The PDK used here is IHP SG13G2 with a modified .lib file: the timing, capacitance and power values were changed, while the .lef, .gds and wire RC files are unchanged. All results below are for the modified .lib, and differ from what the original PDK gives.

$ cat src/rtl/crypto_block_feeder_if.sv
// Bus bundle between the cipher job feeder and its surroundings:
// key load, plaintext byte stream, engine handshake, ciphertext output.
interface crypto_block_feeder_if #(
  parameter int CNT_W = 16
);
  logic [127:0]     key_in;
  logic             key_load;
  logic [7:0]       in_byte;
  logic             in_valid;
  logic             in_ready;
  logic [127:0]     plaintext;
  logic [127:0]     cipher_key;
  logic             encrypt_start;
  logic [127:0]     ciphertext;
  logic             encrypt_done;
  logic [127:0]     ct_out;
  logic             ct_valid;
  logic             ct_ready;
  logic [CNT_W-1:0] block_count;
  logic             timeout_err;
  logic             clear_err;

  // feeder side
  modport master (
    input  key_in, key_load, in_byte, in_valid, ciphertext, encrypt_done,
           ct_ready, clear_err,
    output in_ready, plaintext, cipher_key, encrypt_start, ct_out, ct_valid,
           block_count, timeout_err
  );

  // producer / engine / consumer side
  modport slave (
    output key_in, key_load, in_byte, in_valid, ciphertext, encrypt_done,
           ct_ready, clear_err,
    input  in_ready, plaintext, cipher_key, encrypt_start, ct_out, ct_valid,
           block_count, timeout_err
  );
endinterface

$ cat src/rtl/crypto_block_feeder.sv
// Job controller for the 128-bit round cipher: latches a key, packs 16
// stream bytes into a block, kicks the engine, waits for done with a
// timeout and holds the ciphertext until the consumer takes it.
module crypto_block_feeder #(
  parameter int TIMEOUT = 32,
  parameter int CNT_W   = 16
) (
  input logic             clk,
  input logic             rst,
  crypto_block_feeder_if.master bus
);

  typedef enum logic [1:0] {FILL, START, WAIT, HOLD} state_t;

  localparam logic [7:0] TMO_LAST = 8'(TIMEOUT - 1);

  state_t             state, state_nxt;
  logic               key_valid;
  logic [3:0]         byte_cnt;
  logic [7:0]         timer;
  logic [15:0][7:0]   pt_q;      // lane 15 is the first byte, at [127:120]
  logic [127:0]       key_q;
  logic [127:0]       ct_q;
  logic [CNT_W-1:0]   blk_cnt_q;
  logic               err_q;

  logic in_ready, encrypt_start, ct_valid;
  logic byte_hs, ct_hs, tmo_hit, key_ok;

  assign byte_hs = bus.in_valid & in_ready;
  assign ct_hs   = ct_valid & bus.ct_ready;
  // done has priority over timeout in the same cycle
  assign tmo_hit = (state == WAIT) & ~bus.encrypt_done & (timer == TMO_LAST);
  // key is frozen while the engine owns it
  assign key_ok  = bus.key_load & ((state == FILL) | (state == HOLD));

  // state register
  always_ff @(posedge clk or posedge rst) begin
    if (rst) state <= FILL;
    else     state <= state_nxt;
  end

  // next-state logic
  always_comb begin
    state_nxt = state;
    case (state)
      FILL:  if (byte_hs && byte_cnt == 4'd15) state_nxt = START;
      START: state_nxt = WAIT;
      WAIT:  if (bus.encrypt_done) state_nxt = HOLD;
             else if (tmo_hit)     state_nxt = FILL;
      HOLD:  if (ct_hs) state_nxt = FILL;
      default: state_nxt = FILL;
    endcase
  end

  // state-decoded outputs
  always_comb begin
    in_ready      = 1'b0;
    encrypt_start = 1'b0;
    ct_valid      = 1'b0;
    case (state)
      FILL:    in_ready      = key_valid;
      START:   encrypt_start = 1'b1;
      HOLD:    ct_valid      = 1'b1;
      default: ;
    endcase
  end

  // datapath: key, byte packing, timer, ciphertext capture, counters
  always_ff @(posedge clk or posedge rst) begin
    if (rst) begin
      key_valid <= 1'b0;
      key_q     <= '0;
      byte_cnt  <= '0;
      pt_q      <= '0;
      timer     <= '0;
      ct_q      <= '0;
      blk_cnt_q <= '0;
      err_q     <= 1'b0;
    end else begin
      if (key_ok) begin
        key_q     <= bus.key_in;
        key_valid <= 1'b1;
      end
      // byte_cnt wraps 15 -> 0 on the closing handshake
      if (byte_hs) begin
        byte_cnt <= byte_cnt + 4'd1;
        for (int i = 0; i < 16; i++)
          if (byte_cnt == 4'(i)) pt_q[15-i] <= bus.in_byte;
      end
      if (state == START)
        timer <= '0;
      else if (state == WAIT && !bus.encrypt_done)
        timer <= timer + 8'd1;
      if (state == WAIT && bus.encrypt_done)
        ct_q <= bus.ciphertext;
      if (ct_hs)
        blk_cnt_q <= blk_cnt_q + 1'b1;
      // a new timeout beats a simultaneous clear
      if (tmo_hit)            err_q <= 1'b1;
      else if (bus.clear_err) err_q <= 1'b0;
    end
  end

  assign bus.in_ready      = in_ready;
  assign bus.encrypt_start = encrypt_start;
  assign bus.ct_valid      = ct_valid;
  assign bus.plaintext     = pt_q;
  assign bus.cipher_key    = key_q;
  assign bus.ct_out        = ct_q;
  assign bus.block_count   = blk_cnt_q;
  assign bus.timeout_err   = err_q;

endmodule

$ cat src/flat_wrapper.sv
// flat-port wrapper written by rule: the top's interface ports become plain ports
module crypto_block_feeder_flat 
#(
  parameter int TIMEOUT = 32,
  parameter int CNT_W   = 16
)
  (clk, rst, bus_key_in, bus_key_load, bus_in_byte, bus_in_valid, bus_ciphertext, bus_encrypt_done, bus_ct_ready, bus_clear_err, bus_in_ready, bus_plaintext, bus_cipher_key, bus_encrypt_start, bus_ct_out, bus_ct_valid, bus_block_count, bus_timeout_err);
  crypto_block_feeder_if #(.CNT_W(CNT_W)) bus_i ();
  input logic clk;
  input logic rst;
  input wire logic [$bits(bus_i.key_in)-1:0] bus_key_in;
  input wire logic [$bits(bus_i.key_load)-1:0] bus_key_load;
  input wire logic [$bits(bus_i.in_byte)-1:0] bus_in_byte;
  input wire logic [$bits(bus_i.in_valid)-1:0] bus_in_valid;
  input wire logic [$bits(bus_i.ciphertext)-1:0] bus_ciphertext;
  input wire logic [$bits(bus_i.encrypt_done)-1:0] bus_encrypt_done;
  input wire logic [$bits(bus_i.ct_ready)-1:0] bus_ct_ready;
  input wire logic [$bits(bus_i.clear_err)-1:0] bus_clear_err;
  output wire logic [$bits(bus_i.in_ready)-1:0] bus_in_ready;
  output wire logic [$bits(bus_i.plaintext)-1:0] bus_plaintext;
  output wire logic [$bits(bus_i.cipher_key)-1:0] bus_cipher_key;
  output wire logic [$bits(bus_i.encrypt_start)-1:0] bus_encrypt_start;
  output wire logic [$bits(bus_i.ct_out)-1:0] bus_ct_out;
  output wire logic [$bits(bus_i.ct_valid)-1:0] bus_ct_valid;
  output wire logic [$bits(bus_i.block_count)-1:0] bus_block_count;
  output wire logic [$bits(bus_i.timeout_err)-1:0] bus_timeout_err;
  assign bus_i.key_in = bus_key_in;
  assign bus_i.key_load = bus_key_load;
  assign bus_i.in_byte = bus_in_byte;
  assign bus_i.in_valid = bus_in_valid;
  assign bus_i.ciphertext = bus_ciphertext;
  assign bus_i.encrypt_done = bus_encrypt_done;
  assign bus_i.ct_ready = bus_ct_ready;
  assign bus_i.clear_err = bus_clear_err;
  assign bus_in_ready = bus_i.in_ready;
  assign bus_plaintext = bus_i.plaintext;
  assign bus_cipher_key = bus_i.cipher_key;
  assign bus_encrypt_start = bus_i.encrypt_start;
  assign bus_ct_out = bus_i.ct_out;
  assign bus_ct_valid = bus_i.ct_valid;
  assign bus_block_count = bus_i.block_count;
  assign bus_timeout_err = bus_i.timeout_err;
  crypto_block_feeder #(.TIMEOUT(TIMEOUT), .CNT_W(CNT_W)) u_core (.clk(clk), .rst(rst), .bus(bus_i));
endmodule
$ cat config.mk
export PLATFORM = ihp-sg13g2
export DESIGN_NAME = crypto_block_feeder_flat
export DESIGN_NICKNAME = d
export VERILOG_FILES = /design/src/rtl/crypto_block_feeder_if.sv /design/src/rtl/crypto_block_feeder.sv /design/src/flat_wrapper.sv
export SDC_FILE = /design/constraint.sdc
export NUM_CORES = 1
export LEC_CHECK = 0
export ABC_AREA = 1
export BUFFER_PORTS_ARGS = -buffer_cell sg13g2_buf_2
export CAP_MARGIN = 0
export CORE_AREA = 25 25 297 300
export DETAILED_ROUTE_END_ITERATION = 16
export DIE_AREA = 0 0 322 325
export LIB_FILES = /design/modified/sg13g2_stdcell_typ_1p20V_25C.lib
export PLACE_DENSITY = 0.67
export RECOVER_POWER = 50
export SLEW_MARGIN = 20
export SYNTH_ARGS = -nofsm -noshare
export SYNTH_HDL_FRONTEND = slang
export SYNTH_SLANG_ARGS = --single-unit
$ cat constraint.sdc
create_clock -name clk -period 8.54 [get_ports clk]
set_clock_uncertainty 0.2 [all_clocks]
set_input_delay 0.854 -clock clk [delete_from_list [all_inputs] [get_ports clk]]
set_output_delay 0.854 -clock clk [all_outputs]
set_load 0.02 [all_outputs]
$ cat ihp-sg13g2_excerpts/config.mk
# Excerpt of ihp-sg13g2/config.mk
# A value set with ?= is a default, which the design's own settings replace.
export DONT_USE_CELLS += \
sg13g2_lgcp_1 \
sg13g2_sighold \
sg13g2_slgcp_1 \
sg13g2_dfrbp_2
export CORE_MARGIN ?= 17.5
export PLACE_DENSITY ?= 0.65
export MIN_ROUTING_LAYER    ?= Metal2
export MAX_ROUTING_LAYER    ?= Metal5
$ cat ihp-sg13g2_excerpts/tech.lef
# Excerpt of ihp-sg13g2/lef/sg13g2_tech.lef
LAYER Metal1
  TYPE ROUTING ;
  DIRECTION HORIZONTAL ;
  PITCH 0.42 ;
  WIDTH 0.16 ;
END Metal1
LAYER Metal2
  TYPE ROUTING ;
  DIRECTION VERTICAL ;
  PITCH 0.48 ;
  WIDTH 0.20 ;
END Metal2
LAYER Metal3
  TYPE ROUTING ;
  DIRECTION HORIZONTAL ;
  PITCH 0.42 ;
  WIDTH 0.20 ;
END Metal3
LAYER Metal4
  TYPE ROUTING ;
  DIRECTION VERTICAL ;
  PITCH 0.48 ;
  WIDTH 0.20 ;
END Metal4
LAYER Metal5
  TYPE ROUTING ;
  DIRECTION HORIZONTAL ;
  PITCH 0.42 ;
  WIDTH 0.20 ;
END Metal5
# Excerpt of ihp-sg13g2/lef/sg13g2_stdcell.lef
SITE CoreSite
  CLASS CORE ;
  SIZE 0.48 BY 3.78 ;
END CoreSite
$ cat ihp-sg13g2_excerpts/setRC.tcl
# Excerpt of ihp-sg13g2/setRC.tcl
# kohm/um and pF/um, for estimates until the routed wires are extracted.
set_layer_rc -layer Metal2 -resistance 2.53519E-03 -capacitance 1.69121E-04
set_layer_rc -layer Metal3 -resistance 1.54329E-03 -capacitance 1.82832E-04
set_layer_rc -layer Metal4 -resistance 6.31424E-04 -capacitance 1.66454E-04
set_layer_rc -layer Metal5 -resistance 6.84051E-04 -capacitance 8.57431E-05
set_wire_rc -signal -resistance 2.07259E-03 -capacitance 1.73072E-04
set_wire_rc -clock -resistance 2.48603E-03 -capacitance 1.44812E-04
$ cat ihp-sg13g2_excerpts/modified/cells.lib
/* Modified .lib (not the original IHP SG13G2 values) */
/* Excerpt of the modified library that the flow read. It holds, for a selection of cell families,
   the type with the most total area after synthesis (run 1). It also covers part of the worst setup
   path after synthesis (run 1). Some of that path's arcs have their delay table, with only the
   index points near the path's slews and loads. Further tables are examples, with their first few
   index points only. Everything else is left out. */
/* /design/modified/sg13g2_stdcell_typ_1p20V_25C.lib (modified) */
library (sg13g2_stdcell_typ_1p20V_25C) {
  delay_model : table_lookup;
  capacitive_load_unit (1,pf);
  leakage_power_unit : "1pW";
  time_unit : "1ns";
  voltage_unit : "1V";
  nom_voltage : 1.2;
  power_lut_template (POWER_7x7ds1) {
    variable_1 : input_transition_time;
    variable_2 : total_output_net_capacitance;
  }
  lu_table_template (TIMING_DELAY_7x7ds1) {
    variable_1 : input_net_transition;
    variable_2 : total_output_net_capacitance;
  }
  power_lut_template (passive_POWER_7x1ds1) {
    variable_1 : input_transition_time;
  }
  cell (sg13g2_a21oi_1) {
    area : 9.072;
    cell_leakage_power : 180.874;
    pin (Y) {
      direction : "output";
      function : "!((A1*A2)+B1)";
      timing () {
        related_pin : "A1";
        timing_sense : negative_unate;
        timing_type : combinational;
        cell_rise (TIMING_DELAY_7x7ds1) {
          index_1 ("0.0186, 0.0966");
          index_2 ("0.001, 0.0234, 0.039");
          values ( \
            "0.0379973, 0.144749, 0.217676", \
            "0.0588447, 0.171041, 0.244311" \
          );
        }
      }
      internal_power () {
        related_pin : "B1";
        rise_power (POWER_7x7ds1) {
          index_1 ("0.0186, 0.0966, 0.174");
          index_2 ("0.001, 0.0234");
          values ( \
            "0.00167563, 0.00200996", \
            "0.00163122, 0.00182401", \
            "0.00174628, 0.00176681" \
          );
        }
      }
    }
    pin (A1) {
      direction : "input";
      capacitance : 0.00253169;
    }
    pin (A2) {
      direction : "input";
      capacitance : 0.00256157;
    }
    pin (B1) {
      direction : "input";
      capacitance : 0.00241776;
    }
  }
  cell (sg13g2_and2_1) {
    area : 9.072;
    cell_leakage_power : 277.972;
    pin (X) {
      direction : "output";
      function : "(A*B)";
      timing () {
        related_pin : "A";
        timing_sense : positive_unate;
        timing_type : combinational;
        cell_rise (TIMING_DELAY_7x7ds1) {
          index_1 ("0.0186, 0.0966");
          index_2 ("0.001, 0.0234, 0.039");
          values ( \
            "0.0424304, 0.0864525, 0.114422", \
            "0.0630318, 0.107677, 0.135598" \
          );
        }
      }
    }
    pin (A) {
      direction : "input";
      capacitance : 0.00330533;
    }
    pin (B) {
      direction : "input";
      capacitance : 0.00329696;
    }
  }
  cell (sg13g2_buf_8) {
    area : 23.5872;
    cell_leakage_power : 644.202;
    pin (X) {
      direction : "output";
      function : "A";
      timing () {
        related_pin : "A";
        timing_sense : positive_unate;
        timing_type : combinational;
        cell_rise (TIMING_DELAY_7x7ds1) {
          index_1 ("0.0186, 0.0966");
          index_2 ("0.001, 0.1872");
          values ( \
            "0.0324048, 0.0746524", \
            "0.0543335, 0.0972631" \
          );
        }
      }
    }
    pin (A) {
      direction : "input";
      capacitance : 0.00728091;
    }
  }
  cell (sg13g2_dfrbpq_1) {
    area : 48.9888;
    cell_leakage_power : 775.984;
    pin (Q) {
      direction : "output";
      function : "IQ";
      timing () {
        related_pin : "CLK";
        timing_sense : non_unate;
        timing_type : rising_edge;
        cell_rise (TIMING_DELAY_7x7ds1) {
          index_1 ("0.0186, 0.0966");
          index_2 ("0.001, 0.0234");
          values ( \
            "0.112545, 0.15952", \
            "0.139596, 0.186985" \
          );
        }
      }
    }
    pin (CLK) {
      direction : "input";
      capacitance : 0.00357289;
      internal_power () {
        rise_power (passive_POWER_7x1ds1) {
          index_1 ("0.0186, 0.0966, 0.174");
          values ( \
            "0.00994212, 0.00959445, 0.00961821" \
          );
        }
      }
    }
    pin (D) {
      direction : "input";
      capacitance : 0.00183131;
    }
    pin (RESET_B) {
      direction : "input";
      capacitance : 0.00656179;
    }
    ff (IQ,IQN) {
      clear : "RESET_B'";
      clocked_on : "CLK";
      next_state : "D";
    }
  }
  cell (sg13g2_inv_1) {
    area : 5.4432;
    cell_leakage_power : 91.9847;
    pin (Y) {
      direction : "output";
      function : "!(A)";
      timing () {
        related_pin : "A";
        timing_sense : negative_unate;
        timing_type : combinational;
        cell_fall (TIMING_DELAY_7x7ds1) {
          index_1 ("0.0186, 0.0966, 0.174");
          index_2 ("0.001, 0.0234");
          values ( \
            "0.0149129, 0.0541111", \
            "0.0297632, 0.0883875", \
            "0.0378051, 0.113921" \
          );
        }
      }
    }
    pin (A) {
      direction : "input";
      capacitance : 0.00344094;
    }
  }
  cell (sg13g2_mux2_1) {
    area : 18.144;
    cell_leakage_power : 391.679;
    pin (X) {
      direction : "output";
      function : "(!S*A0)+(S*A1)";
      timing () {
        related_pin : "A0";
        timing_sense : positive_unate;
        timing_type : combinational;
        cell_rise (TIMING_DELAY_7x7ds1) {
          index_1 ("0.0186, 0.0966, 0.174");
          index_2 ("0.001, 0.0234, 0.039");
          values ( \
            "0.0458799, 0.0868911, 0.112669", \
            "0.0665036, 0.107708, 0.133542", \
            "0.0805379, 0.122261, 0.148178" \
          );
        }
      }
      internal_power () {
        related_pin : "S";
        rise_power (POWER_7x7ds1) {
          index_1 ("0.0186, 0.0966, 0.174");
          index_2 ("0.001, 0.0234, 0.039");
          values ( \
            "0.010166, 0.0105923, 0.0106231", \
            "0.0100637, 0.0104683, 0.0105337", \
            "0.0100287, 0.0103541, 0.0104231" \
          );
        }
      }
    }
    pin (A0) {
      direction : "input";
      capacitance : 0.00269713;
    }
    pin (A1) {
      direction : "input";
      capacitance : 0.00279807;
    }
    pin (S) {
      direction : "input";
      capacitance : 0.0048988;
    }
  }
  cell (sg13g2_nand2_1) {
    area : 7.2576;
    cell_leakage_power : 82.8705;
    pin (Y) {
      direction : "output";
      function : "!(A*B)";
    }
    pin (A) {
      direction : "input";
      capacitance : 0.00369399;
    }
    pin (B) {
      direction : "input";
      capacitance : 0.00381199;
    }
  }
  cell (sg13g2_nand2_2) {
    area : 10.8864;
    pin (Y) {
      direction : "output";
      function : "!(A*B)";
      timing () {
        related_pin : "A";
        timing_sense : negative_unate;
        timing_type : combinational;
        cell_fall (TIMING_DELAY_7x7ds1) {
          index_1 ("0.0186, 0.0966, 0.174");
          index_2 ("0.001, 0.0468");
          values ( \
            "0.0166554, 0.0770922", \
            "0.0291985, 0.101931", \
            "0.0362756, 0.123506" \
          );
        }
      }
    }
    pin (A) {
      direction : "input";
      capacitance : 0.00715727;
    }
    pin (B) {
      direction : "input";
      capacitance : 0.00731281;
    }
  }
  cell (sg13g2_nand3_1) {
    area : 9.072;
    pin (Y) {
      direction : "output";
      function : "!(A*B*C)";
      timing () {
        related_pin : "A";
        timing_sense : negative_unate;
        timing_type : combinational;
        cell_fall (TIMING_DELAY_7x7ds1) {
          index_1 ("0.0186, 0.0966, 0.174");
          index_2 ("0.001, 0.0234");
          values ( \
            "0.0263578, 0.108146", \
            "0.0416524, 0.130249", \
            "0.0513799, 0.151397" \
          );
        }
      }
    }
    pin (A) {
      direction : "input";
      capacitance : 0.00368611;
    }
    pin (B) {
      direction : "input";
      capacitance : 0.00385215;
    }
    pin (C) {
      direction : "input";
      capacitance : 0.00381334;
    }
  }
  cell (sg13g2_nor2_1) {
    area : 7.2576;
    cell_leakage_power : 158.384;
    pin (Y) {
      direction : "output";
      function : "!(A+B)";
    }
    pin (A) {
      direction : "input";
      capacitance : 0.00319271;
    }
    pin (B) {
      direction : "input";
      capacitance : 0.00306501;
    }
  }
  cell (sg13g2_nor3_1) {
    area : 9.072;
    pin (Y) {
      direction : "output";
      function : "!(A+B+C)";
      timing () {
        related_pin : "C";
        timing_sense : negative_unate;
        timing_type : combinational;
        cell_rise (TIMING_DELAY_7x7ds1) {
          index_1 ("0.0186, 0.0966, 0.174");
          index_2 ("0.001, 0.0234, 0.039");
          values ( \
            "0.0296838, 0.138188, 0.211959", \
            "0.0431611, 0.154073, 0.228134", \
            "0.0520548, 0.170449, 0.244341" \
          );
        }
      }
    }
    pin (A) {
      direction : "input";
      capacitance : 0.00316153;
    }
    pin (B) {
      direction : "input";
      capacitance : 0.00317337;
    }
    pin (C) {
      direction : "input";
      capacitance : 0.0030437;
    }
  }
  cell (sg13g2_nor3_2) {
    area : 16.3296;
    pin (Y) {
      direction : "output";
      function : "!(A+B+C)";
      timing () {
        related_pin : "B";
        timing_sense : negative_unate;
        timing_type : combinational;
        cell_rise (TIMING_DELAY_7x7ds1) {
          index_1 ("0.0186, 0.0966, 0.174");
          index_2 ("0.001, 0.0468");
          values ( \
            "0.0349367, 0.145473", \
            "0.0481915, 0.161184", \
            "0.0560547, 0.175324" \
          );
        }
      }
      timing () {
        related_pin : "C";
        timing_sense : negative_unate;
        timing_type : combinational;
        cell_rise (TIMING_DELAY_7x7ds1) {
          index_1 ("0.0186, 0.0966, 0.174");
          index_2 ("0.001, 0.0468");
          values ( \
            "0.0250009, 0.136904", \
            "0.0375448, 0.152733", \
            "0.0452472, 0.169262" \
          );
        }
      }
    }
    pin (A) {
      direction : "input";
      capacitance : 0.00604767;
    }
    pin (B) {
      direction : "input";
      capacitance : 0.00603939;
    }
    pin (C) {
      direction : "input";
      capacitance : 0.00585044;
    }
  }
  cell (sg13g2_o21ai_1) {
    area : 9.072;
    cell_leakage_power : 136.771;
    pin (Y) {
      direction : "output";
      function : "!((A1+A2)*B1)";
      timing () {
        related_pin : "A1";
        timing_sense : negative_unate;
        timing_type : combinational;
        cell_rise (TIMING_DELAY_7x7ds1) {
          index_1 ("0.0186, 0.0966, 0.174");
          index_2 ("0.001, 0.0234, 0.039");
          values ( \
            "0.0481259, 0.161011, 0.238308", \
            "0.0686508, 0.184343, 0.261844", \
            "0.0819965, 0.204311, 0.282095" \
          );
        }
      }
    }
    pin (A1) {
      direction : "input";
      capacitance : 0.00384357;
    }
    pin (A2) {
      direction : "input";
      capacitance : 0.00380828;
    }
    pin (B1) {
      direction : "input";
      capacitance : 0.00365898;
    }
  }
  cell (sg13g2_or2_1) {
    area : 9.072;
    cell_leakage_power : 119.491;
    pin (X) {
      direction : "output";
      function : "(A+B)";
      timing () {
        related_pin : "A";
        timing_sense : positive_unate;
        timing_type : combinational;
        cell_rise (TIMING_DELAY_7x7ds1) {
          index_1 ("0.0186, 0.0966, 0.174");
          index_2 ("0.001, 0.0234");
          values ( \
            "0.0394567, 0.0856387", \
            "0.0654713, 0.11202", \
            "0.0822479, 0.129405" \
          );
        }
      }
    }
    pin (A) {
      direction : "input";
      capacitance : 0.00214781;
    }
    pin (B) {
      direction : "input";
      capacitance : 0.00199849;
    }
  }
  cell (sg13g2_xnor2_1) {
    area : 14.5152;
    cell_leakage_power : 358.371;
    pin (Y) {
      direction : "output";
      function : "!(A^B)";
      timing () {
        related_pin : "A";
        timing_sense : non_unate;
        timing_type : combinational;
        cell_rise (TIMING_DELAY_7x7ds1) {
          index_1 ("0.0186, 0.0966, 0.174");
          index_2 ("0.001, 0.0234");
          values ( \
            "0.0337256, 0.115577", \
            "0.0508014, 0.135521", \
            "0.0614093, 0.152748" \
          );
        }
      }
    }
    pin (A) {
      direction : "input";
      capacitance : 0.00674615;
    }
    pin (B) {
      direction : "input";
      capacitance : 0.00610597;
    }
  }
}
The following results are with the modified .lib, not the original.
Word level (Yosys, flattened, before mapping):

Cells that the tools add are included.

* output and inout port bits: 404
* input bits: 271
* register bits: 416
* word-level logic and storage cells: 93

* muxes and demuxes: 12
* eq/ne operators: 22
* bitwise operators: 7
* reductions and logical operators: 25
* add/subtract/negate cells: 3

Operators with widths (count)
* $eq 4x4->1 const B: 8
* $reduce_and 2->1: 16
* $add 16x1->16 const B: 1
* $eq 4x3->1 const B: 4
* $mux 8: 2
* $add 8x1->8 const B: 1
* $eq 4x2->1 const B: 2
* $eq 8x5->1 const B: 1
* $mux 2: 4
* $pmux 2 s4: 1
* $and 1x1->1: 5
* $mux 1: 5
* $add 4x1->4 const B: 1
* $eq 2x2->1 const B: 2
* $eq 4x1->1 const B: 1
* $logic_not 4->1: 1
* $reduce_bool 2->1: 2
* $logic_and 1x1->1: 3
* $ne 3x2->1 const B: 1
* $reduce_and 3->1: 1
* $eq 2x1->1 const B: 1
* $logic_not 2->1: 1
* $ne 2x1->1 const B: 1
* $ne 2x2->1 const B: 1
* other kinds (3): 3

Longest topological paths before layout:

Gate-level depths: netlist (run 1).

* word-level depth: 6
* gate-level depth with buffers: 10
* mapped depth without buffers: 9

Least setup slack after synthesis (run 1):

No wires, ideal clock.

* path type: in2reg
* from: in bus_ct_ready
* to: reg u_core.blk_cnt_q[15] (netlist: u_core.bus.block_count[15])
* setup time: 0.083 ns
* data arrival time: 1.333 ns
* slack: 6.924 ns
* stages: 9
* data required time: 8.257 ns
* path buffers: 0
* path through: inv_1 > nor3_2 > nand2_2 > nor3_2 > nand3_1 > nor3_2 > nand2_2 > nor3_1 > nor2_1

* longest elaborated chain between the ends: 1

RTL lines
* start: declaration: line flat_wrapper.sv:17 `input wire logic [$bits(bus_i.ct_ready)-1:0] bus_ct_ready;`
* $and 1x1->1: line crypto_block_feeder.sv:31 `assign ct_hs = ct_valid & bus.ct_ready;`
* end signal: assignment: line crypto_block_feeder.sv:98 `blk_cnt_q <= blk_cnt_q + 1'b1;`
* end: declaration: line crypto_block_feeder.sv:24 `logic [CNT_W-1:0] blk_cnt_q;`

No other way between the ends.
A chain may end at the register's enable or synchronous reset.

Cells and area after synthesis (run 1), for the excerpt's cell types:

Cells by type
* dfrbpq_1: count 416, total area 20379.3 sq um
* mux2_1: count 256, total area 4644.9 sq um
* a21oi_1: count 126, total area 1143.1 sq um
* nor2_1: count 151, total area 1095.9 sq um
* buf_8: count 18, total area 424.6 sq um
* nor3_2: count 19, total area 310.3 sq um
* inv_1: count 39, total area 212.3 sq um
* nand2_1: count 22, total area 159.7 sq um
* nor3_1: count 13, total area 117.9 sq um
* o21ai_1: count 12, total area 108.9 sq um
* xnor2_1: count 7, total area 101.6 sq um
* nand3_1: count 7, total area 63.5 sq um
* nand2_2: count 5, total area 54.4 sq um
* and2_1: count 3, total area 27.2 sq um
* or2_1: count 1, total area 9.1 sq um
* other types (11): count 54, total area 495.3 sq um
* all cells: count 1149, total area 29347.9 sq um

Slew, load and delay along the worst setup path after synthesis (run 1):

No wires, ideal clock.

* path type: in2reg
* input arrival: 0.8540 ns

Arc by arc
* inv_1: arc A to Y, edge in and out rise to fall, slew at the input 0.0000 ns, load capacitance 0.0129 pF, cell delay 0.0298 ns, output arrival 0.8838 ns
* nor3_2: arc B to Y, edge in and out fall to rise, slew at the input 0.0311 ns, load capacitance 0.0272 pF, cell delay 0.1006 ns, output arrival 0.9844 ns
* nand2_2: arc A to Y, edge in and out rise to fall, slew at the input 0.1099 ns, load capacitance 0.0118 pF, cell delay 0.0481 ns, output arrival 1.0325 ns
* nor3_2: arc C to Y, edge in and out fall to rise, slew at the input 0.0370 ns, load capacitance 0.0155 pF, cell delay 0.0637 ns, output arrival 1.0962 ns
* nand3_1: arc A to Y, edge in and out rise to fall, slew at the input 0.0725 ns, load capacitance 0.0087 pF, cell delay 0.0665 ns, output arrival 1.1627 ns
* nor3_2: arc C to Y, edge in and out fall to rise, slew at the input 0.0610 ns, load capacitance 0.0166 pF, cell delay 0.0705 ns, output arrival 1.2332 ns
* nand2_2: arc A to Y, edge in and out rise to fall, slew at the input 0.0771 ns, load capacitance 0.0090 pF, cell delay 0.0383 ns, output arrival 1.2714 ns
* nor3_1: arc C to Y, edge in and out fall to rise, slew at the input 0.0295 ns, load capacitance 0.0032 pF, cell delay 0.0421 ns, output arrival 1.3135 ns
* nor2_1: arc A to Y, edge in and out rise to fall, slew at the input 0.0442 ns, load capacitance 0.0018 pF, cell delay 0.0194 ns, output arrival 1.3329 ns

* data arrival time: 1.3329 ns
* data required time: 8.2573 ns
* slack: 6.9244 ns

The following results are with the modified .lib, not the original.
==> flow_metrics.env, run 1 <==
export IMPL_drv_cap=0
export IMPL_die_y_um=325
export IMPL_worstHoldStart="u_core.bus.plaintext[42]"
export IMPL_vias=11740
export IMPL_p_leak_nw=3351
export IMPL_violations="negative hold slack"
export IMPL_slowest_stage="buf_1"
export IMPL_syn_num_nets=1420
export IMPL_drt_wl_total_um=79790
export IMPL_ys_seq_area_share_pct=69.44
export IMPL_cts_buffers=61
export IMPL_seqCellArea_um2=20380
export IMPL_crit_family="buffers and inverters"
export IMPL_r2r_start="u_core.state[0]"
export IMPL_drive_gt1_share_pct=17.76
export IMPL_rows=72
export IMPL_final_nets=2274
export IMPL_clk_pin_slew_worst_paths_ns=0.02
export IMPL_drv_fanout=0
export IMPL_postCtsSetupRepairBufs=0
export IMPL_dp_cells=1923
export IMPL_fin_area_um2=38060
export IMPL_place_congestion=0.6532
export IMPL_synth_seq_cells=416
export IMPL_dieArea_um2=104700
export IMPL_nWellTaps=0
export IMPL_first_pass_iters=4
export IMPL_endpoint_kind="async pin"
export IMPL_yosys_area_share_xor_xnor_pct=0.4451
export IMPL_overflow=0
export IMPL_max_slew_margin_rel_pct=86.09
export IMPL_hpwlAfterDp_um=66740
export IMPL_synth_comb_area_leader="multiplexers"
export IMPL_critPathMaxFanout=8
export IMPL_slew_violations=0
export IMPL_io_pins=675
export IMPL_multiInputGateArea_um2=7858
export IMPL_drt_iter0_markers=521
export IMPL_power_density_nw_per_um2=211.6
export IMPL_grt_pass1_wl_um=111200
export IMPL_cts_tree="built"
export IMPL_startpoint_type="input port"
export IMPL_wl_per_cell_um=39.80
export IMPL_start_util_pct=39.76
export IMPL_placed_area_um2=35850
export IMPL_grt_max_degree=9
export IMPL_clock_path_buffers=3
export IMPL_tns_ns=0
export IMPL_synth_warnings=1
export IMPL_synthCells=1149
export IMPL_rsz0062_at_grt="false"
export IMPL_cp_arrival_ns=1.75
export IMPL_diodes=0
export IMPL_htree_levels=3
export IMPL_slowest_delay_ns=0.15
export IMPL_synth_area_mux_share_pct=15.83
export IMPL_root_buffer="buf_8"
export IMPL_grt_util_all_layers_pct=9.631
export IMPL_preCtsSetupSlack_ns=6.445
export IMPL_synth_compound_area_share_pct=4.315
export IMPL_syn_area_per_cell_um2=25.54
export IMPL_crit_start="rst"
export IMPL_grt_pass1_vias=13020
export IMPL_fin_crit_sh_pct=22.04
export IMPL_clock_latency_ns=0.18
export IMPL_die_x_um=322
export IMPL_finalHoldViolations=10
export IMPL_core_area_um2=73810
export IMPL_clock_sinks=416
export IMPL_max_freq_mhz=531.3
export IMPL_drc=0
export IMPL_cp_required_ns=8.40
export IMPL_syn_area_um2=29350
export IMPL_tightest_slew_ns=0.3488
export IMPL_layout_setup_ws_ns=6.658
export IMPL_path_class="input port to async pin"
export IMPL_antenna_found_initial=0
export IMPL_setup_viol=0
export IMPL_cp_cell_sequence="buf_1 -> inv_1 -> buf_1 -> buf_1 -> buf_1 -> buf_1 -> buf_1 -> buf_1"
export IMPL_n_fill_cell=4032
export IMPL_path_common_cell="buf_1"
export IMPL_port_buffers=674
export IMPL_synth_cell_type_count=26
export IMPL_synth_simple_area_share_pct=6.547
export IMPL_min_period_ns=1.882
export IMPL_ant_nets=0
export IMPL_syn2layout_area_growth_pct=29.67
export IMPL_outcome="finished, violations left"
export IMPL_utilization_pct=51.56
export IMPL_hold_class="flip-flop to flip-flop"
export IMPL_hold_ws_ns=-0.003299
export IMPL_instances_no_fill=2005
export IMPL_max_vdd_ir_drop_uv=2744
export IMPL_via_per_inst=5.856
export IMPL_worst_path_buf_inv=8
[worst paths after layout]
check,to,slack [ns],depth (start not counted)
max in group clk,u_core.bus.cipher_key[45],6.70,8
hold / removal,u_core.bus.plaintext[42],-0.003,2
setup / recovery,u_core.bus.plaintext[69],6.66,8
setup reg to reg,u_core.bus.cipher_key[45],7.14,10
hold reg to reg,u_core.bus.plaintext[42],-0.003,2
min in group asynchronous,u_core.bus.ct_out[119],0.68,2
[tightest hold or removal path, stage by stage (launching register included)]
cell and delay [ns]:
dfrbpq_1 0.12, nor2_1 0.03, a21oi_1 0.02
[per-layer routing]
layer / global-route usage, % / up-vias / wire length (um) / part of all wire [%]
Metal5: 0 / - / 34 / 0.043
Metal4: 0.1686 / 2 / 1029 / 1.3
Metal3: 16.96 / 95 / 39410 / 49
Metal2: 21.79 / 5675 / 39320 / 49
Metal1: - / 5970 / - / -
[repair_timing]
action	in CTS	in global routing
hold buffers	17	0
gates resized for setup	0	0
hold endpoints to repair	17	0
[cell families after synthesis]
| kind of cell | after synthesis |
|---|---|
| muxes | 256 |
| buffers and inverters | 101 |
| xor gates and xnor gates | 9 |
| DFF | 416 |
| and+or+nand+nor | 228 |
| AOI/OAI and AO/OA | 139 |
[cells in the final DEF, fill, tap and decap left out, drive strengths merged, types with 2 or more instances in the layout]
master and count:
a21oi 127, and2 3, buf 901, dfrbpq 416
dlygate4sd3 17, inv 39, mux2 256, nand2 27
nand2b 2, nand3 7, nor2 152, nor3 32
nor4 2, o21ai 12, xnor2 7, xor2 2
[report_power, final]
group,internal [mW],switching (mW),total (mW)
sequential,3.50,0.325,3.82
clock,1.34,0.588,1.93
combinational,1.03,1.27,2.29
[metrics by stage]
step	total power, mW	hold slack, ns
after floorplan	5.177	-0.01500
after CTS	8.331	0.0002817
final	8.051	-0.003299
after detailed placement	6.332	-0.007052
after global placement	6.307	-0.007756
after global routing	8.358	0.006364
[registers in the layout, indices dropped and copies added, names as in the netlist]
register	count
u_core.state	2
u_core.timer	8
u_core.bus.cipher_key	128
u_core.key_valid	1
u_core.bus.plaintext	128
u_core.bus.ct_out	128
u_core.bus.timeout_err	1
u_core.byte_cnt	4
u_core.bus.block_count	16
[cells in the mapped netlist]
library cell | instances | share of area (%)
dfrbpq_1 | 416 | 69
mux2_1 | 256 | 16
nor2_1 | 151 | 3.7
a21oi_1 | 126 | 3.9
inv_1 | 39 | 0.72
buf_1 | 23 | 0.57
nand2_1 | 22 | 0.54
buf_2 | 19 | 0.59
nor3_2 | 19 | 1.1
buf_8 | 18 | 1.4
nor3_1 | 13 | 0.40
o21ai_1 | 12 | 0.37
nand3_1 | 7 | 0.22
xnor2_1 | 7 | 0.35
nand2_2 | 5 | 0.19
and2_1 | 3 | 0.093
buf_4 | 2 | 0.099
nand2b_1 | 2 | 0.062
xor2_1 | 2 | 0.099
a21oi_2 | 1 | 0.049
and3_1 | 1 | 0.043
nor2_2 | 1 | 0.037
nor2b_1 | 1 | 0.031
nor4_1 | 1 | 0.037
nor4_2 | 1 | 0.074
or2_1 | 1 | 0.031
[layout make-up]
type | count | share of cell area [%]
Clock buffer | 65 | 7.233
Multi-Input combinational cell | 632 | 20.65
Inverter | 39 | 0.5578
Sequential cell | 416 | 53.55
Timing Repair Buffer | 853 | 18.01
Note: power is estimated with default switching activity, not from simulation.
==> inputs of run 2 (changes only) <==
PLACE_DENSITY = 0.69   (was 0.67)
clock period = 1.6 ns   (was 8.54 ns; I/O delays follow)
The following results are with the modified .lib, not the original.
==> flow_metrics.env, run 2 (same netlist as run 1, synthesis figures left out) <==
export IMPL_hold_ws_ns=-0.003541
export IMPL_clock_latency_ns=0.18
export IMPL_min_period_ns=1.300
export IMPL_htree_levels=3
export IMPL_drv_fanout=0
export IMPL_max_slew_margin_rel_pct=87.43
export IMPL_syn2layout_area_growth_pct=44.96
export IMPL_grt_util_all_layers_pct=11.02
export IMPL_antenna_found_initial=0
export IMPL_drive_gt1_share_pct=15.87
export IMPL_final_cell_mix="buf_1 (572), dfrbpq_1 (416), dlygate4sd3_1 (283)"
export IMPL_path_common_cell="nor3_1"
export IMPL_max_vdd_ir_drop_uv=13750
export IMPL_cts_buffers=61
export IMPL_via_per_inst=5.885
export IMPL_start_util_pct=39.76
export IMPL_clk_pin_slew_worst_paths_ns=0.01
export IMPL_die_x_um=322
export IMPL_io_pins=675
export IMPL_startpoint_type="input port"
export IMPL_fin_crit_sh_pct=81.27
export IMPL_grt_pass1_wl_um=127800
export IMPL_max_freq_mhz=769.0
export IMPL_tightest_slew_ns=0.3152
export IMPL_root_buffer="buf_8"
export IMPL_port_buffers=674
export IMPL_slowest_delay_ns=0.25
export IMPL_overflow=0
export IMPL_p_leak_nw=3062
export IMPL_critPathMaxFanout=6
export IMPL_wl_per_cell_um=39.93
export IMPL_endpoint_kind="flip-flop"
export IMPL_core_area_um2=73810
export IMPL_die_y_um=325
export IMPL_postCtsSetupRepairBufs=0
export IMPL_slowest_stage="nor3_1"
export IMPL_grt_max_degree=9
export IMPL_post_cts_resized=0
export IMPL_first_pass_iters=7
export IMPL_cp_required_ns=1.49
export IMPL_setup_viol=0
export IMPL_final_common_cell="buf_1"
export IMPL_grt_pass1_vias=14360
export IMPL_violations="negative hold slack"
export IMPL_diodes=0
export IMPL_hpwlAfterDp_um=66770
export IMPL_tns_ns=0
export IMPL_drv_cap=0
export IMPL_clock_path_buffers=3
export IMPL_rsz0062_at_grt="false"
export IMPL_cts_tree="built"
export IMPL_power_density_nw_per_um2=1030
export IMPL_ant_nets=0
export IMPL_nWellTaps=0
export IMPL_rows=72
export IMPL_drt_iter0_markers=703
export IMPL_drc=0
export IMPL_slew_violations=0
export IMPL_outcome="finished, violations left"
export IMPL_path_class="input port to flip-flop"
export IMPL_final_nets=2550
export IMPL_cp_arrival_ns=1.19
export IMPL_cp_cell_sequence="dlygate4sd3_1 -> buf_2 -> inv_1 -> nor3_1 -> nand2_2 -> nor3_1 -> nand3_1 -> nor3_2 -> nand2_2 -> nor3_1 -> nor2_1"
export IMPL_drt_wl_total_um=91070
export IMPL_vias=13420
export IMPL_dieArea_um2=104700
export IMPL_finalHoldViolations=7
export IMPL_n_fill_cell=3710
export IMPL_hold_class="flip-flop to flip-flop"
export IMPL_clock_sinks=416
export IMPL_place_congestion=0.6588
-- run 2: cell count changes in the layout (fill, tap and decap cells not counted) --
cell           delta
buf_2             -6
nor2_1            -1
buf_1            +16
dlygate4sd3_1   +266
nor2_2            +1
nor3_1           -11
nor3_2           +11
-- run 2: repair_timing --
| action | 4_1_cts | 5_1_grt |
|---|---|---|
| setup endpoints to repair | 0 | 0 |
| hold buffers | 283 | 0 |
| hold endpoints to repair | 303 | 0 |
-- run 2: layer usage --
layer   routed length [um]  track usage (%)
Metal5                   3                0
Metal4                3181           0.7227
Metal3               39440            16.87
Metal2               48450            27.56
-- run 2: worst paths after layout --
path | depth (start not counted) | from | to | slack, ns
min | 2 | u_core.bus.plaintext[95] | u_core.bus.plaintext[95] | -0.004
max in group asynchronous | 7 | rst | u_core.bus.ct_out[75] | 0.35
max | 11 | bus_ct_ready | u_core.bus.block_count[15] | 0.30
min in group asynchronous | 3 | rst | u_core.bus.cipher_key[97] | 0.32
min reg2reg | 2 | u_core.bus.plaintext[95] | u_core.bus.plaintext[95] | -0.004
max reg2reg | 9 | u_core.state[1] | u_core.bus.block_count[15] | 0.34
-- run 2: worst max-delay path, delay by kind of cell --
| family | cells | cell delay, ns |
|---|---|---|
| AND/OR/NAND/NOR | 8 | 0.74 |
| buffers and inverters | 3 | 0.28 |
-- run 2: through the flow --
step / power [mW] / instance area [um^2] / cells / setup WS (ns) / utilization (%)
after detailed placement: 33.82 / 35940 / 1933 / 0.3615 / 48.69
after floorplan: 27.27 / 29360 / 1149 / 0.2546 / -
after global routing: 45.40 / 42540 / 2281 / 0.1803 / 57.64
after CTS: 44.96 / 43320 / 2281 / 0.3471 / 58.68
final: 43.81 / 42540 / 2281 / 0.2997 / 57.64
after global placement: 33.62 / 35940 / 1933 / 0.3925 / 48.69
-- run 2: cell type report --
type	count	area (um^2)	share of cell area, %
clock buffers	65	2752	6.470
inverters	39	212.3	0.4990
multi-input cells	632	7942	18.67
flip-flops and latches	416	20380	47.90
repair buffers	1129	11260	26.46
-- run 2: power breakdown --
group | total, mW | internal (mW) | switching (mW)
logic | 13.0 | 5.89 | 7.10
registers | 20.5 | 18.7 | 1.82
clock network | 10.3 | 7.17 | 3.17
==> inputs of run 3 (changes only) <==
PLACE_DENSITY = 0.67   (was 0.69)
clock period = 1.2 ns   (was 1.6 ns; I/O delays follow)
The following results are with the modified .lib, not the original.
==> flow_metrics.env, run 3 (same netlist as run 1, synthesis figures left out) <==
export IMPL_grt_max_degree=9
export IMPL_ant_nets=0
export IMPL_grt_util_all_layers_pct=10.97
export IMPL_finalHoldViolations=10
export IMPL_antenna_found_initial=0
export IMPL_die_y_um=325
export IMPL_hpwlAfterDp_um=67270
export IMPL_drt_iter0_markers=830
export IMPL_core_area_um2=73810
export IMPL_cts_hold_buf=282
export IMPL_critPathMaxFanout=8
export IMPL_clk_pin_slew_worst_paths_ns=0.01
export IMPL_fin_crit_sh_pct=93.72
export IMPL_clock_sinks=416
export IMPL_max_freq_mhz=889.2
export IMPL_post_cts_resized=0
export IMPL_drv_fanout=0
export IMPL_first_pass_iters=5
export IMPL_grt_pass1_vias=14400
export IMPL_cp_arrival_ns=0.98
export IMPL_final_common_cell="buf_1"
export IMPL_path_common_cell="buf_1"
export IMPL_endpoint_kind="async pin"
export IMPL_htree_levels=3
export IMPL_overflow=0
export IMPL_violations="negative hold slack"
export IMPL_metal3_length_um=40390
export IMPL_startpoint_type="input port"
export IMPL_crit_start="rst"
export IMPL_placed_area_um2=36200
export IMPL_clock_latency_ns=0.18
export IMPL_cp_required_ns=1.06
export IMPL_power_density_nw_per_um2=1369
export IMPL_utilization_pct=57.96
export IMPL_start_util_pct=39.76
export IMPL_fin_area_um2=42780
export IMPL_hold_ws_ns=-0.002601
export IMPL_r2r_start="u_core.state[1]"
export IMPL_place_congestion=0.6570
export IMPL_drt_wl_total_um=90550
export IMPL_setup_viol=0
export IMPL_tightest_slew_ns=0.2642
export IMPL_min_period_ns=1.125
export IMPL_syn2layout_area_growth_pct=45.78
export IMPL_port_buffers=674
export IMPL_wl_metal2_um=48090
export IMPL_die_x_um=322
export IMPL_cp_cell_sequence="dlygate4sd3_1 -> buf_1 -> inv_1 -> buf_2 -> buf_2 -> buf_1 -> buf_1"
export IMPL_drive_gt1_share_pct=17.09
export IMPL_p_leak_nw=3066
export IMPL_dieArea_um2=104700
export IMPL_root_buffer="buf_8"
export IMPL_vias=13380
export IMPL_via_per_inst=5.803
export IMPL_postCtsSetupRepairBufs=0
export IMPL_rsz0062_at_grt="false"
export IMPL_outcome="finished, violations left"
export IMPL_path_class="input port to async pin"
export IMPL_wl_per_cell_um=39.27
export IMPL_max_vdd_ir_drop_uv=30730
export IMPL_max_slew_margin_rel_pct=89.46
export IMPL_nWellTaps=0
export IMPL_hold_class="flip-flop to flip-flop"
export IMPL_tns_ns=0
export IMPL_diodes=0
export IMPL_final_nets=2575
export IMPL_worstHoldStart="u_core.bus.plaintext[82]"
export IMPL_metal4_wirelength_um=2071
export IMPL_cts_buffers=61
export IMPL_io_pins=675
export IMPL_clock_path_buffers=3
export IMPL_cts_tree="built"
export IMPL_rows=72
export IMPL_slowest_stage="dlygate4sd3_1"
export IMPL_drv_cap=0
export IMPL_slew_violations=0
export IMPL_grt_pass1_wl_um=127000
export IMPL_final_cell_mix="buf_1 (569), dfrbpq_1 (416), buf_2 (303)"
export IMPL_drc=0
export IMPL_slowest_delay_ns=0.22
export IMPL_power_total_mw=58.59
[run 3: area by class of cell]
type / count / area [um^2]
Clock buffer: 65 / 2752
Sequential cell: 416 / 20380
Fill cell: 3647 / 31030
Multi-Input combinational cell: 632 / 7956
Timing Repair Buffer: 1154 / 11480
Inverter: 39 / 212.3
[run 3: path summary, 6_finish.rpt]
check / end / slack (ns) / depth (start not counted)
setup / recovery: u_core.bus.cipher_key[36] / 0.08 / 7
hold / removal: u_core.bus.plaintext[82] / -0.003 / 2
setup reg to reg: u_core.bus.block_count[15] / 0.11 / 10
hold reg to reg: u_core.bus.plaintext[82] / -0.003 / 2
max in group clk: u_core.bus.block_count[15] / 0.11 / 10
min in group asynchronous: u_core.key_valid / 0.28 / 3
[run 3: critical path: cells and delay by family]
| family | cells | cell delay [ns] |
|---|---|---|
| buffers and inverters | 7 | 0.85 |
[run 3: routing by layer]
| metal | global-route usage [%] | up-vias | share of wire, % |
|---|---|---|---|
| Metal1 | - | 6574 | - |
| Metal2 | 27.39 | 6569 | 53 |
| Metal3 | 17.27 | 238 | 45 |
| Metal4 | 0.1486 | 0 | 2.3 |
| Metal5 | 0 | - | 0 |
[run 3: where the power goes]
group	switching, mW	total, mW	internal (mW)
Combinational	9.54	17.5	7.98
Sequential	2.38	27.3	24.9
Clock	4.23	13.8	9.55
Total	16.2	58.6	42.4
[run 3: through the flow]
step                      worst slack [ns]  instances
after CTS                           0.1120       2306
final                              0.07542       2306
after floorplan                     0.1833       1149
after detailed placement            0.1199       1959
after global placement              0.1279       1959
after global routing               0.01922       2306
